$ cat config.mk
export PLATFORM = asap7
export DESIGN_NAME = dual_issue_scoreboard_ctrl
export DESIGN_NICKNAME = d
export VERILOG_FILES = /design/src/rtl/dual_issue_scoreboard_ctrl.sv
export SDC_FILE = /design/constraint.sdc
export NUM_CORES = 1
export LEC_CHECK = 0
export ABC_AREA = 0
export BUFFER_PORTS_ARGS = -buffer_cell BUFx4_ASAP7_75t_R
export CAP_MARGIN = 20
export CORE_ASPECT_RATIO = 0.9
export CORE_MARGIN = 1
export CORE_UTILIZATION = 50
export CORNER = BC
export DETAILED_ROUTE_END_ITERATION = 7
export HOLD_SLACK_MARGIN = 5.0
export PLACE_DENSITY = 0.73
export SYNTH_ARGS = -nofsm -noshare
export SYNTH_HDL_FRONTEND = slang
export SYNTH_SLANG_ARGS = --single-unit
$ cat constraint.sdc
# times in ps, capacitances in fF
create_clock -name i_clk -period 310 [get_ports i_clk]
set_input_delay 15.5 -clock i_clk [delete_from_list [all_inputs] [get_ports i_clk]]
set_output_delay 15.5 -clock i_clk [all_outputs]
set_load 0.5 [all_outputs]
$ cat src/rtl/dual_issue_scoreboard_ctrl.sv
// Dual-issue in-order scoreboard issue controller with flush FSM and stall counter.
// Optional: define SB_WB_BYPASS_EN to let same-cycle writebacks free registers for issue checks.
module dual_issue_scoreboard_ctrl #(
    parameter int REG_AW       = 5,
    parameter int FLUSH_CYCLES = 2,
    parameter int STALL_CNT_W  = 16
) (
    input  logic                   i_clk,
    input  logic                   i_reset,
    input  logic                   i_flush,
    input  logic                   i_exec_ready,
    input  logic                   i_s0_valid,
    input  logic [REG_AW-1:0]      i_s0_rs1,
    input  logic [REG_AW-1:0]      i_s0_rs2,
    input  logic [REG_AW-1:0]      i_s0_rd,
    input  logic                   i_s0_we,
    input  logic                   i_s1_valid,
    input  logic [REG_AW-1:0]      i_s1_rs1,
    input  logic [REG_AW-1:0]      i_s1_rs2,
    input  logic [REG_AW-1:0]      i_s1_rd,
    input  logic                   i_s1_we,
    input  logic                   i_wb0_valid,
    input  logic [REG_AW-1:0]      i_wb0_rd,
    input  logic                   i_wb1_valid,
    input  logic [REG_AW-1:0]      i_wb1_rd,
    output logic                   o_s0_issue,
    output logic                   o_s1_issue,
    output logic [2**REG_AW-1:0]   o_busy,
    output logic                   o_flushing,
    output logic [STALL_CNT_W-1:0] o_stall_cnt
);

    localparam int NREG = 2**REG_AW;
    localparam int FC_W = (FLUSH_CYCLES > 1) ? $clog2(FLUSH_CYCLES) : 1;
    localparam logic [FC_W-1:0] FC_RELOAD = FC_W'(FLUSH_CYCLES - 1);

    typedef enum logic {
        ST_RUN,
        ST_FLUSH
    } state_t;

    state_t                 state_q, state_d;
    logic [FC_W-1:0]        fcnt_q, fcnt_d;
    logic [NREG-1:0]        busy_q, busy_d;
    logic [NREG-1:0]        wb_clr, iss_set, busy_eff;
    logic [STALL_CNT_W-1:0] stall_q, stall_d;
    logic                   s0_ok, s1_ok, s1_dep;

    function automatic logic is_busy(input logic [NREG-1:0] b,
                                     input logic [REG_AW-1:0] r);
        return (r != '0) && b[r];
    endfunction

    always_comb begin
        wb_clr = '0;
        if (i_wb0_valid) wb_clr[i_wb0_rd] = 1'b1;
        if (i_wb1_valid) wb_clr[i_wb1_rd] = 1'b1;
    end

`ifdef SB_WB_BYPASS_EN
    assign busy_eff = busy_q & ~wb_clr;
`else
    assign busy_eff = busy_q;
`endif

    assign s0_ok = i_s0_valid
                 & !is_busy(busy_eff, i_s0_rs1)
                 & !is_busy(busy_eff, i_s0_rs2)
                 & !(i_s0_we & is_busy(busy_eff, i_s0_rd));

    assign s1_ok = i_s1_valid
                 & !is_busy(busy_eff, i_s1_rs1)
                 & !is_busy(busy_eff, i_s1_rs2)
                 & !(i_s1_we & is_busy(busy_eff, i_s1_rd));

    // Younger slot must not read or overwrite what the older slot writes.
    assign s1_dep = i_s0_we & (i_s0_rd != '0)
                  & ((i_s1_rs1 == i_s0_rd) | (i_s1_rs2 == i_s0_rd)
                     | (i_s1_we & (i_s1_rd == i_s0_rd)));

    assign o_s0_issue = !i_reset & (state_q == ST_RUN) & !i_flush
                      & i_exec_ready & s0_ok;
    assign o_s1_issue = o_s0_issue & s1_ok & !s1_dep;

    always_comb begin
        iss_set = '0;
        if (o_s0_issue && i_s0_we) iss_set[i_s0_rd] = 1'b1;
        if (o_s1_issue && i_s1_we) iss_set[i_s1_rd] = 1'b1;
    end

    always_comb begin
        state_d = state_q;
        fcnt_d  = fcnt_q;
        busy_d  = busy_q;
        unique case (state_q)
            ST_RUN: begin
                if (i_flush) begin
                    state_d = ST_FLUSH;
                    fcnt_d  = FC_RELOAD;
                    busy_d  = '0;
                end else begin
                    busy_d = (busy_q & ~wb_clr) | iss_set;
                end
            end
            ST_FLUSH: begin
                busy_d = '0;
                if (i_flush) begin
                    fcnt_d = FC_RELOAD;
                end else if (fcnt_q == '0) begin
                    state_d = ST_RUN;
                end else begin
                    fcnt_d = fcnt_q - 1'b1;
                end
            end
        endcase
        busy_d[0] = 1'b0;
    end

    always_comb begin
        stall_d = stall_q;
        if (i_s0_valid && !o_s0_issue && !(&stall_q))
            stall_d = stall_q + 1'b1;
    end

    always_ff @(posedge i_clk or posedge i_reset) begin
        if (i_reset) begin
            state_q <= ST_RUN;
            fcnt_q  <= '0;
            busy_q  <= '0;
            stall_q <= '0;
        end else begin
            state_q <= state_d;
            fcnt_q  <= fcnt_d;
            busy_q  <= busy_d;
            stall_q <= stall_d;
        end
    end

    assign o_busy      = busy_q;
    assign o_flushing  = (state_q == ST_FLUSH);
    assign o_stall_cnt = stall_q;

endmodule

==> qor.tcl, run 1 <==
set qor(final-setup-viol-count) 1
set qor(globalRoute.totalOverflow) 0
set qor(yosys-top-cells-count) {INVx1_ASAP7_75t_R, NAND2x1_ASAP7_75t_R, OA211x2_ASAP7_75t_R}
set qor(share_seq_of_total_power_pct) 33.0
set qor(clockPowerShare_pct) 20.8
set qor(ios) 101
set qor(grt_use_total_pct) 14.9
set qor(pwr_density_cell_mw_per_mm2) 6880
set qor(drt_first_iter_violations) 294
set qor(clock_latency_ps) 45
set qor(cp_cell_sequence) {BUFx3 > NAND2x1 > OA211x2 > AO22x1 > OR5x1 > OA31x2 > OR3x2 > BUFx6f > AOI211x1 > BUFx4f}
set qor(internal_power_component_w) 0.000453
set qor(area_share_of_xor_xnor_cells_in_the_synthesized_design_pct) 5.33
set qor(clock_tree_from_tritoncts) {done}
set qor(hp-class) {in -> reg}
set qor(worst_r2r_path_depth) 11
set qor(power_spent_charging_and_discharging_nets_w) 0.000266
set qor(cp_max_fo) 4
set qor(area.growth.synth_to_final_pct) 19.7
set qor(timing.final.crit_period_ps) 311
set qor(result_of_the_run) {finished, violations left}
set qor(wl_per_cell_um) 2.83
set qor(post_drt_via_cell_ratio) 8.48
set qor(ys_seq_area_share_pct) 21.3
set qor(timing.critical_path.required_ps) 295
set qor(postSynthCellCount) 773
set qor(floorplan.rows) 46
set qor(cts-root-buf) {BUFx4_ASAP7_75t_R}
set qor(die_h_um) 14.5
set qor(holdPathEnd) {o_busy[10]}
set qor(nets) 985
set qor(critical_path.slowest_cell) {DFFASRHQNx1_ASAP7_75t_R}
set qor(ys.flop_type) {DFFASRHQNx1_ASAP7_75t_R}
set qor(number_of_global_route_vias_before_repair) 7480
set qor(mappedNetlistArea_um2) 87.3
set qor(final_min_period_over_clock_period_pct) 100
set qor(synth_fa_ha_area_share_pct) 0
set qor(drv_slew) 0
set qor(path_buf_inv) 3
set qor(netSwitchingFraction_pct) 37.0
set qor(worstSetupStartpointType) {flip-flop}
set qor(grt_pass1_wl_mm) 4.23
set qor(post_synth.cell_area_avg_um2) 0.113
set qor(clock-skew-final_ps) 3.68
set qor(worst_hold_path_startpoint) {i_s1_rd[2]}
set qor(proportion_of_layout_cells_with_a_drive_suffix_above_1_pct) 36.1
set qor(die_area_um2) 231
set qor(timing.slew.headroom_pct) 61.4
set qor(core_area_um2) 172
set qor(power.ir.vdd_worst_uv) 3140
set qor(maximum_number_of_buffers_from_clock_root_to_sink) 2
set qor(post-synth-top-area-fraction_pct) 21.3
set qor(htree_levels) 2
set qor(setup.reg_to_reg.worst_slack_ps) 0.7
set qor(clkSinkCount) 49
set qor(detail_route.first_pass.iterations) 4
set qor(fp.dieW_um) 15.9
set qor(post_synth_num_cell_types) 40
set qor(final_antenna_net_count) 0
set qor(place.detailed.hpwl_mm) 2.20
set qor(rsz0062_at_grt) {yes}
set qor(synth_compound_area_share_pct) 28.9
set qor(ys.warnings.count) 1
set qor(synth_largest_area_cell) {DFFASRHQNx1_ASAP7_75t_R}
set qor(cts-buffers-inserted) 5
set qor(violations_in_the_final_reports) {setup timing}
set qor(routed-via-count) 8720
set qor(yosys.area_share.simple_pct) 33.1
set qor(async_reset_ff_share_pct) 100
set qor(crit_arrival_ps) 295
set qor(placement.io_buffers) 99
set qor(drv_cap) 0
set qor(worst-slew-pin-transition_ps) 124
set qor(worstHoldPathCells) 4
set qor(timing_hold_violations_final) 0
set qor(number_of_synthesized_register_bits) 49
set qor(p_leak_nw) 72.6
set qor(critical_path.top_delay_family) {compound AO/OA/AOI/OAI gates}
set qor(p_total_w) 0.000719
set qor(route.final.wire_length_mm) 2.91
set qor(r2r-start) {o_busy[30]}
set qor(gp_congestion) 0.660
set qor(route.detailed.drc) 0
set qor(initial_core_util_pct) 50.6
set qor(synth_area_leaders) {DFFASRHQNx1_ASAP7_75t_R, NAND2x1_ASAP7_75t_R, OA211x2_ASAP7_75t_R}
set qor(fmax_mhz) 3220
set qor(final_util_pct) 60.6
set qor(yosys.cell_count.top_type) {INVx1_ASAP7_75t_R}
set qor(path_clk_slew_ps) 21
set qor(antenna_cells_inserted) 0
set qor(grt_start_max_net_pins) 50
set qor(finalWorstSetupSlack_ps) -0.581
set qor(path_class) {reg -> out}
set qor(cp-end-kind) {output pin}
set qor(r2r-end) {o_stall_cnt[2]}
set qor(combinationalPowerShare_pct) 46.1
set qor(worst_path_max_stage_delay_ps) 47
set qor(synth_comb_area_leader) {simple AND/OR/NAND/NOR gates}
## cells by family after synthesis
| group | Yosys count |
|---|---|
| AOI/OAI and AO/OA | 220 |
| xor gates and xnor gates | 29 |
| buffers and inverters | 161 |
| DFF | 49 |
| other | 2 |
| and+or+nand+nor | 312 |
## worst max-delay path by stage
stage,start,endpoint,depth (start not counted)
after global placement,o_busy[7],o_busy[31],8
after floorplan,i_reset,o_busy[18],9
final,o_busy[30],o_s1_issue,10
after CTS,o_busy[12],o_s0_issue,10
after detailed placement,o_busy[7],o_busy[31],8
after global routing,o_busy[30],o_s1_issue,10
## per-stage QoR
stage	TNS, ps	hold slack (ps)	cell area, um2	std cells	setup WS, ps
detailed placement	0	35.6	99.2	978	7.38
floorplan	0	16.8	89.4	821	22.3
global route	-13.4	9.48	104	1028	-5.98
global placement	0	35.2	99.2	978	7.84
finish	-0.581	10.8	104	1028	-0.581
CTS	0	8.98	103	1016	1.03
## sequential cells by signal, summed over array words and instances (netlist names)
signal,cells
o_busy,31
o_stall_cnt,16
fcnt_q,1
o_flushing,1
## area by class of cell
cell class | instances | area (um2)
repair buffers | 169 | 16.9
clock inverters | 1 | 0.102
tie cells | 50 | 2.19
clock buffers | 7 | 0.816
multi-input cells | 561 | 58.8
well taps | 92 | 2.68
flip-flops and latches | 49 | 18.6
fillers | 931 | 67.9
inverters | 99 | 4.39
## what timing repair did
action,in CTS,in global routing
pin swaps,1,4
gates cloned,1,0
resized for setup,5,5
setup buffers,26,12
hold buffers,3,0
endpoints found under the hold margin,3,0
setup endpoints to repair,2,33
## cell usage in the layout, fill, tap and decap left out, drive strengths merged, types with 29 or more instances in the layout
cell type and instances:
OA211 62, XNOR2 29, DFFASRHQN 49, AND3 58
OR3 56, NAND2 90, INV 100, BUF 176
AO21 46, NOR2 33, TIEHI 49
## power by group through the flow
stage / Clock, W / Combinational [W] / Sequential (W)
6_report: 0.000150 / 0.000332 / 0.000238
4_1_cts: 0.000150 / 0.000325 / 0.000237
3_5_place_dp: 0 / 0.000323 / 0.000243
3_3_place_gp: 0 / 0.000320 / 0.000241
2_1_floorplan: 0 / 0.000233 / 0.000238
5_1_grt: 0.000156 / 0.000343 / 0.000240
## layer usage
metal,GRT usage (%),vias up,wire (um)
M4,5.24,135,519
M5,3.97,2,123
M7,0,-,0
M3,29.0,980,1340
M1,-,3025,-
M6,0,0,0
M2,34.6,4578,924
## worst min-delay path, delay by kind of cell
family | cells | cell delay (ps)
buffers and inverters | 1 | 19
AO/OA/AOI/OAI | 1 | 7
AND/OR/NAND/NOR | 2 | 25
Power figures use the tool's default switching activity.
==> run 2, diff against run 1 <==
--- a/config.mk
+++ b/config.mk
@@ -6,7 +6,7 @@
 export NUM_CORES = 1
 export LEC_CHECK = 0
 export ABC_AREA = 0
-export BUFFER_PORTS_ARGS = -buffer_cell BUFx4_ASAP7_75t_R
+export BUFFER_PORTS_ARGS = -buffer_cell BUFx2_ASAP7_75t_R
 export CAP_MARGIN = 20
 export CORE_ASPECT_RATIO = 0.9
 export CORE_MARGIN = 1
==> run 2 against run 1 <==
  * The run now ends clean
  * Final cell count up 0.29%
  * Clock skew hardly changed
  * First-iteration DRC count grew 4.8%
  * Register-to-register slack hardly changed
  * Utilization decreased by 1.7 points
  * Die area unchanged
  * Non-clock buffer count is 3 higher
  * Sequential share of layout area increased by 0.50 points
  * Clock power fell by 8%
  * Via count shrank 1.8%
  * Critical path depth rose by 1
  * Critical endpoint is now o_busy[14]
  * Largest cell class unchanged
  * Largest power group unchanged
==> qor.tcl, run 2 (synthesis gave the netlist of run 1 again) <==
set qor(path_buf_inv) 3 ;# unchanged
set qor(grt_use_total_pct) 13.9 ;# -0.98 points
set qor(die_area_um2) 231 ;# unchanged
set qor(detail_route.first_pass.iterations) 4 ;# unchanged
set qor(timing.hold.ws_ps) 4.08 ;# -6.77 ps
set qor(path_clk_slew_ps) 22 ;# about the same
set qor(result_of_the_run) {complete, no violations}
set qor(critical_path.slowest_cell) {DFFASRHQNx1_ASAP7_75t_R}
set qor(post_dp_cell_area_um2) 98.1 ;# -1.1%
set qor(path_class) {reg -> reg}
set qor(critical_path.top_delay_family) {simple AND/OR/NAND/NOR gates}
set qor(route.final.wire_length_mm) 2.74 ;# -5.6%
set qor(maximum_number_of_buffers_from_clock_root_to_sink) 2 ;# unchanged
set qor(final_common_cell) {BUFx2_ASAP7_75t_R}
set qor(number_of_global_route_vias_before_repair) 7046 ;# -5.8%
set qor(area.growth.synth_to_final_pct) 16.4
set qor(clock_tree_from_tritoncts) {done}
set qor(sequential_cell_area_um2) 18.6 ;# unchanged
set qor(core_area_um2) 172 ;# unchanged
set qor(timing_hold_violations_final) 0 ;# unchanged
set qor(clock-skew-final_ps) 3.67 ;# -0.0124 ps
set qor(largest_register_ffs) 31 ;# unchanged
set qor(timing.slew.headroom_pct) 62.0 ;# +0.64 points
set qor(cp_max_fo) 13 ;# +9
set qor(design_area_um2) 102 ;# -2.7%
set qor(grt_start_max_net_pins) 50 ;# unchanged
set qor(p_leak_nw) 67.2 ;# -7.4%
set qor(rsz0062_at_grt) {no}
set qor(clock_latency_ps) 44 ;# about the same
set qor(globalRoute.totalOverflow) 0 ;# unchanged
set qor(routed-via-count) 8564 ;# -1.8%
set qor(drt_first_iter_violations) 308 ;# +4.8%
set qor(drv_cap) 0 ;# unchanged
set qor(place_ws_ps) 5.30 ;# -2.08 ps
set qor(antenna_cells_inserted) 0 ;# unchanged
set qor(htree_levels) 2 ;# unchanged
set qor(route.detailed.drc) 0 ;# unchanged
set qor(ios) 101 ;# unchanged
set qor(worst-slew-pin-transition_ps) 121 ;# -2.06 ps
set qor(die_h_um) 14.5 ;# unchanged
set qor(worst_path_max_stage_delay_ps) 57 ;# +10 ps
set qor(fp.dieW_um) 15.9 ;# unchanged
set qor(final-setup-viol-count) 0 ;# -1
set qor(cp-end-kind) {flip-flop}
set qor(cts-root-buf) {BUFx4_ASAP7_75t_R}
set qor(m2Wirelength_um) 839 ;# -9.2%
set qor(finalSetupTns_ps) 0 ;# +0.581 ps
set qor(hp-class) {in -> async}
set qor(timing.critical_path.required_ps) 340 ;# +45 ps
set qor(initial_core_util_pct) 50.6 ;# unchanged
set qor(final_antenna_net_count) 0 ;# unchanged
set qor(place.detailed.hpwl_mm) 2.12 ;# -3.6%
set qor(timing.final.crit_period_ps) 308 ;# -2.63 ps
set qor(wl_m3_mm) 1.27 ;# -5.4%
set qor(crit_arrival_ps) 338 ;# +42 ps
set qor(proportion_of_layout_cells_with_a_drive_suffix_above_1_pct) 36.3 ;# +0.20 points
set qor(nets) 988 ;# +0.30%
set qor(multi_input_combinational_cell_area_um2) 58.8 ;# unchanged
set qor(fmax_mhz) 3250 ;# +0.86%
set qor(wl_per_cell_um) 2.66 ;# -5.8%
set qor(cp_cell_sequence) {BUFx3 > NOR2x1 > AO21x1 > AO32x1 > OR5x1 > AND4x2 > OR3x2 > BUFx6f > BUFx3 > OR4x1 > AOI21x1}
set qor(wl_m4_um) 522 ;# +0.58%
set qor(final.fill_count) 1039 ;# +12%
set qor(final_min_period_over_clock_period_pct) 99.3 ;# -0.85 points
set qor(gp_congestion) 0.652 ;# -1.2%
set qor(clkSinkCount) 49 ;# unchanged
set qor(dominant_cell_type_by_count_on_the_critical_path) {BUFx3_ASAP7_75t_R}
set qor(floorplan.rows) 46 ;# unchanged
set qor(placement.io_buffers) 99 ;# unchanged
set qor(worstSetupStartpointType) {flip-flop}
set qor(drv_slew) 0 ;# unchanged
set qor(power.ir.vdd_worst_uv) 2790 ;# -11%
set qor(grt_pass1_wl_mm) 3.97 ;# -6.3%
set qor(cts-buffers-inserted) 5 ;# unchanged
set qor(final_cell_mix) {BUFx2_ASAP7_75t_R, INVx1_ASAP7_75t_R, NAND2x1_ASAP7_75t_R}
set qor(finalWorstSetupSlack_ps) 2.05 ;# +2.63 ps
set qor(pwr_density_cell_mw_per_mm2) 6710 ;# -2.6%
set qor(post_drt_via_cell_ratio) 8.31 ;# -2.1%
## run 2: cell count changes in the layout (fill, tap and decap cells not counted)
cell,change
BUFx2_ASAP7_75t_R,+99
BUFx4_ASAP7_75t_R,-99
BUFx3_ASAP7_75t_R,+3
BUFx12_ASAP7_75t_R,-1
BUFx12f_ASAP7_75t_R,-1
BUFx4f_ASAP7_75t_R,-1
BUFx6f_ASAP7_75t_R,+1
BUFx8_ASAP7_75t_R,+1
INVx3_ASAP7_75t_R,+1
INVx4_ASAP7_75t_R,+1
INVx5_ASAP7_75t_R,-1
## run 2: per-stage QoR
step                total power, W  std cells  util, %
finish                    0.000681       1031     59.0
CTS                       0.000676       1026     58.7
global placement          0.000540        995     56.9
global route              0.000701       1031     59.0
detailed placement        0.000541        995     56.9
floorplan                 0.000471        821        -
## run 2: worst reg2reg max path, delay by kind of cell (launching register included)
kind	cells	stage delay, ps
AO/OA/AOI/OAI	3	47
buffers and inverters	3	63
AND/OR/NAND/NOR	5	126
flip-flops	1	57
## run 2: worst paths after layout
path | from | end | slack [ps] | cells after the start
max | o_busy[28] | o_busy[14] | 2 | 11
min in group i_clk | i_flush | o_flushing | 7 | 4
min | i_reset | o_stall_cnt[2] | 4 | 3
min reg2reg | o_stall_cnt[15] | o_stall_cnt[15] | 41 | 1
max reg2reg | o_busy[28] | o_busy[14] | 2 | 11
max in group asynchronous | i_reset | o_busy[19] | 274 | 3
## run 2: layout make-up
class,instances,share of cell area (%)
clock buffers,6,0.674
clock inverters,2,0.158
inverters,99,4.32
multi-input cells,561,57.9
flip-flops and latches,49,18.3
well taps,92,2.64
tie cells,50,2.15
repair buffers,172,13.9
## run 2: layer usage
| layer | share of wire [%] | vias to the layer above | track usage, % |
|---|---|---|---|
| M5 | 4.2 | 3 | 3.23 |
| M6 | 0.036 | 0 | 0 |
| M2 | 31 | 4444 | 33.1 |
| M7 | 0 | - | 0 |
| M4 | 19 | 128 | 4.95 |
| M1 | - | 3031 | - |
| M3 | 46 | 958 | 26.8 |
## run 2: where the power goes
group	internal [W]	total, W	switching, W
clock network	0.0000573	0.000138	0.0000806
registers	0.000203	0.000237	0.0000332
logic	0.000160	0.000307	0.000147
## run 2: repair_timing
item	in CTS	in global routing
setup buffers	19	5
pin swaps	1	2
endpoints found under the hold margin	3	0
cloned	1	0
hold buffers	3	0
endpoints found under the setup margin	2	27
gates resized for setup	7	1
==> run 3, diff against run 2 <==
--- a/config.mk
+++ b/config.mk
@@ -5,16 +5,15 @@
 export SDC_FILE = /design/constraint.sdc
 export NUM_CORES = 1
 export LEC_CHECK = 0
-export ABC_AREA = 0
+export ABC_AREA = 1
 export BUFFER_PORTS_ARGS = -buffer_cell BUFx2_ASAP7_75t_R
 export CAP_MARGIN = 20
 export CORE_ASPECT_RATIO = 0.9
-export CORE_MARGIN = 1
 export CORE_UTILIZATION = 50
 export CORNER = BC
 export DETAILED_ROUTE_END_ITERATION = 7
 export HOLD_SLACK_MARGIN = 5.0
-export PLACE_DENSITY = 0.73
+export PLACE_DENSITY = 0.72
 export SYNTH_ARGS = -nofsm -noshare
 export SYNTH_HDL_FRONTEND = slang
 export SYNTH_SLANG_ARGS = --single-unit
==> run 3 against run 2 <==
  * Via count rose by 4.9%
  * Clock-buffer cell count is 1 lower
  * Global-route usage decreased by 1.2 points
  * Non-clock buffer count fell by 6
  * Routed wire length up 5.4%
  * Synthesized area rose by 21%
  * Synthesized cell count increased by 19%
  * Total power shrank 6.7%
  * Sequential share of layout area decreased by 2.7 points
  * Register-to-register slack gained 21 ps
  * Setup slack improved by 6.0 ps
  * Critical endpoint is now o_s1_issue
==> qor.tcl, run 3 <==
set qor(result_of_the_run) {complete, no violations}
set qor(postSynthCellCount) 922 ;# +19%
set qor(cp_max_fo) 14 ;# +1
set qor(power.ir.vdd_worst_uv) 2900 ;# +3.9%
set qor(post_synth_num_cell_types) 32 ;# -20%
set qor(drt_first_iter_violations) 183 ;# -41%
set qor(htree_levels) 2 ;# unchanged
set qor(yosys.cell_count.top_type) {AOI21x1_ASAP7_75t_R}
set qor(ys_seq_area_share_pct) 17.6 ;# -3.7 points
set qor(timing_hold_violations_final) 0 ;# unchanged
set qor(route.detailed.drc) 0 ;# unchanged
set qor(pwr_density_cell_mw_per_mm2) 5330 ;# -20%
set qor(grt_pass1_wl_mm) 4.35 ;# +9.6%
set qor(critical_path.slowest_cell) {DFFASRHQNx1_ASAP7_75t_R}
set qor(ys.flop_type) {DFFASRHQNx1_ASAP7_75t_R}
set qor(largest_register_ffs) 31 ;# unchanged
set qor(area.growth.synth_to_final_pct) 12.8
set qor(initial_core_util_pct) 51.2 ;# +0.59 points
set qor(worstSetupStartpointType) {flip-flop}
set qor(async_reset_ff_share_pct) 100 ;# unchanged
set qor(synth_largest_area_cell) {DFFASRHQNx1_ASAP7_75t_R}
set qor(synth_area_leaders) {DFFASRHQNx1_ASAP7_75t_R, AOI21x1_ASAP7_75t_R, NAND2x1_ASAP7_75t_R}
set qor(final_antenna_net_count) 0 ;# unchanged
set qor(maximum_number_of_buffers_from_clock_root_to_sink) 2 ;# unchanged
set qor(path_clk_slew_ps) 25 ;# +3 ps
set qor(drv_slew) 0 ;# unchanged
set qor(drv_cap) 0 ;# unchanged
set qor(worst_path_max_stage_delay_ps) 56 ;# about the same
set qor(timing.slew.headroom_pct) 61.1 ;# -0.99 points
set qor(setup.reg_to_reg.worst_slack_ps) 23 ;# +21 ps
set qor(path_class) {reg -> out}
set qor(ios) 101 ;# unchanged
set qor(r2r-end) {o_stall_cnt[6]}
set qor(p_total_w) 0.000636 ;# -6.7%
set qor(globalRoute.totalOverflow) 0 ;# unchanged
set qor(route.final.wire_length_mm) 2.89 ;# +5.4%
set qor(crit_arrival_ps) 286 ;# -51 ps
set qor(final_cell_mix) {AOI21x1_ASAP7_75t_R, NAND2x1_ASAP7_75t_R, BUFx2_ASAP7_75t_R}
set qor(final_common_cell) {AOI21x1_ASAP7_75t_R}
set qor(detail_route.first_pass.iterations) 6 ;# +2
set qor(clock_tree_from_tritoncts) {done}
set qor(final-setup-viol-count) 0 ;# unchanged
set qor(clkSinkCount) 49 ;# unchanged
set qor(hp-class) {in -> async}
set qor(placement.io_buffers) 99 ;# unchanged
set qor(antenna_cells_inserted) 0 ;# unchanged
set qor(worst_r2r_path_depth) 13 ;# +2
set qor(fmax_mhz) 3310 ;# +2.0%
set qor(clock-skew-final_ps) 3.98 ;# +0.307 ps
set qor(number_of_global_route_vias_before_repair) 7739 ;# +9.8%
set qor(post_synth.cell_area_avg_um2) 0.115 ;# +1.5%
set qor(yosys-top-cells-count) {AOI21x1_ASAP7_75t_R, NAND2x1_ASAP7_75t_R, AND3x1_ASAP7_75t_R}
set qor(ys.warnings.count) 1 ;# unchanged
set qor(mappedNetlistArea_um2) 106 ;# +21%
set qor(cp_cell_sequence) {INVx2 > OA21x2 > AOI21x1 > NAND2x1 > NAND2x1 > AOI21x1 > NOR2x1 > NAND3x1 > NOR2x2 > BUFx12f > BUFx2}
set qor(place.detailed.hpwl_mm) 2.25 ;# +6.4%
set qor(p_leak_nw) 73.1 ;# +8.8%
set qor(post-synth-top-area-fraction_pct) 17.6 ;# -3.7 points
set qor(die_h_um) 15.8 ;# +8.7%
set qor(setup.worst_path.start) {o_busy[19]}
set qor(die_area_um2) 274 ;# +18%
set qor(grt_use_total_pct) 12.8 ;# -1.2 points
set qor(number_of_synthesized_register_bits) 49 ;# unchanged
set qor(nets) 1119 ;# +13%
set qor(timing.final.crit_period_ps) 302 ;# -5.98 ps
set qor(post_drt_via_cell_ratio) 7.68 ;# -7.5%
set qor(gp_congestion) 0.645 ;# -0.98%
set qor(finalSetupTns_ps) 0 ;# unchanged
set qor(worst-slew-pin-transition_ps) 125 ;# +3.16 ps
set qor(routed-via-count) 8986 ;# +4.9%
set qor(rsz0062_at_grt) {no}
set qor(floorplan.rows) 50 ;# +8.7%
set qor(wl_per_cell_um) 2.47 ;# -7.1%
set qor(cp-end-kind) {output pin}
set qor(cts-buffers-inserted) 5 ;# unchanged
set qor(timing.critical_path.required_ps) 295 ;# -45 ps
set qor(cts-root-buf) {BUFx4_ASAP7_75t_R}
set qor(proportion_of_layout_cells_with_a_drive_suffix_above_1_pct) 30.0 ;# -6.3 points
set qor(fp.dieW_um) 17.3 ;# +8.8%
set qor(core_area_um2) 206 ;# +20%
set qor(final_min_period_over_clock_period_pct) 97.4 ;# -1.9 points
set qor(grt_start_max_net_pins) 50 ;# unchanged
set qor(clock_latency_ps) 47 ;# +3 ps
set qor(r2r-start) {o_stall_cnt[1]}
## run 3: report_power, final
part | switching (W) | internal (W) | leakage, nW | total (W)
clock network | 0.0000941 | 0.0000473 | 0.621 | 0.000141
logic | 0.000198 | 0.000122 | 67.5 | 0.000320
registers | 0.0000138 | 0.000161 | 4.97 | 0.000175
total | 0.000306 | 0.000330 | 73.1 | 0.000636
## run 3: final cells by class
| cell class | count | area (um2) |
|---|---|---|
| tie | 50 | 2.19 |
| clock inverter | 3 | 0.510 |
| sequential | 49 | 18.6 |
| fill | 1176 | 87.1 |
| inverter | 102 | 4.97 |
| multi-input combinational | 695 | 76.1 |
| timing repair buffer | 166 | 13.4 |
| tap | 100 | 2.92 |
| clock buffer | 5 | 0.510 |
## run 3: logic make-up after synthesis
family | Yosys count | synth area share (%)
AO/OA/AOI/OAI | 293 | 32.4
AND/OR/NAND/NOR | 372 | 35.1
buffers and inverters | 176 | 10.3
flip-flops | 49 | 17.6
XOR/XNOR | 30 | 4.55
other | 2 | 0.0828
## run 3: critical path: cells and delay by family (launching register included)
family,cells,cell delay [ps]
simple gates,5,73
buf+inv,3,61
flops,1,56
compound gates,3,40
## run 3: metal layers
| metal | vias up | track usage [%] | share of wire (%) | routed length (um) |
|---|---|---|---|---|
| M5 | 2 | 2.71 | 3.0 | 87 |
| M2 | 4821 | 31.9 | 36 | 1030 |
| M7 | - | 0 | 0 | 0 |
| M6 | 0 | 0 | 0 | 0 |
| M4 | 88 | 3.67 | 15 | 447 |
| M3 | 759 | 24.1 | 46 | 1320 |
| M1 | 3316 | - | - | - |
## run 3: repair_timing
| item | in CTS | in global routing |
|---|---|---|
| pin swaps | 0 | 2 |
| resized for setup | 12 | 6 |
| setup buffers | 3 | 15 |
| hold endpoints to repair | 14 | 0 |
| hold buffers | 6 | 0 |
| endpoints found under the setup margin | 1 | 1 |
## run 3: through the flow
stage	instances	hold slack [ps]	worst slack, ps	cell area [um2]	utilization (%)
floorplan	970	16.8	14.8	108	-
global placement	1138	31.3	34.8	116	56.1
detailed placement	1138	31.5	28.7	116	56.1
CTS	1155	13.7	0.614	118	57.0
global route	1170	13.2	2.00	119	57.8
finish	1170	12.8	8.03	119	57.8
## run 3: how the worst max path moves through the flow
stage                     slack, ps  cells past startpoint              to
after detailed placement         29                     13  o_stall_cnt[3]
after floorplan                  15                      9  o_stall_cnt[7]
after global placement           35                     13  o_stall_cnt[5]
after global routing              2                     12      o_s1_issue
final                             8                     11      o_s1_issue
after CTS                       0.6                     12      o_s1_issue
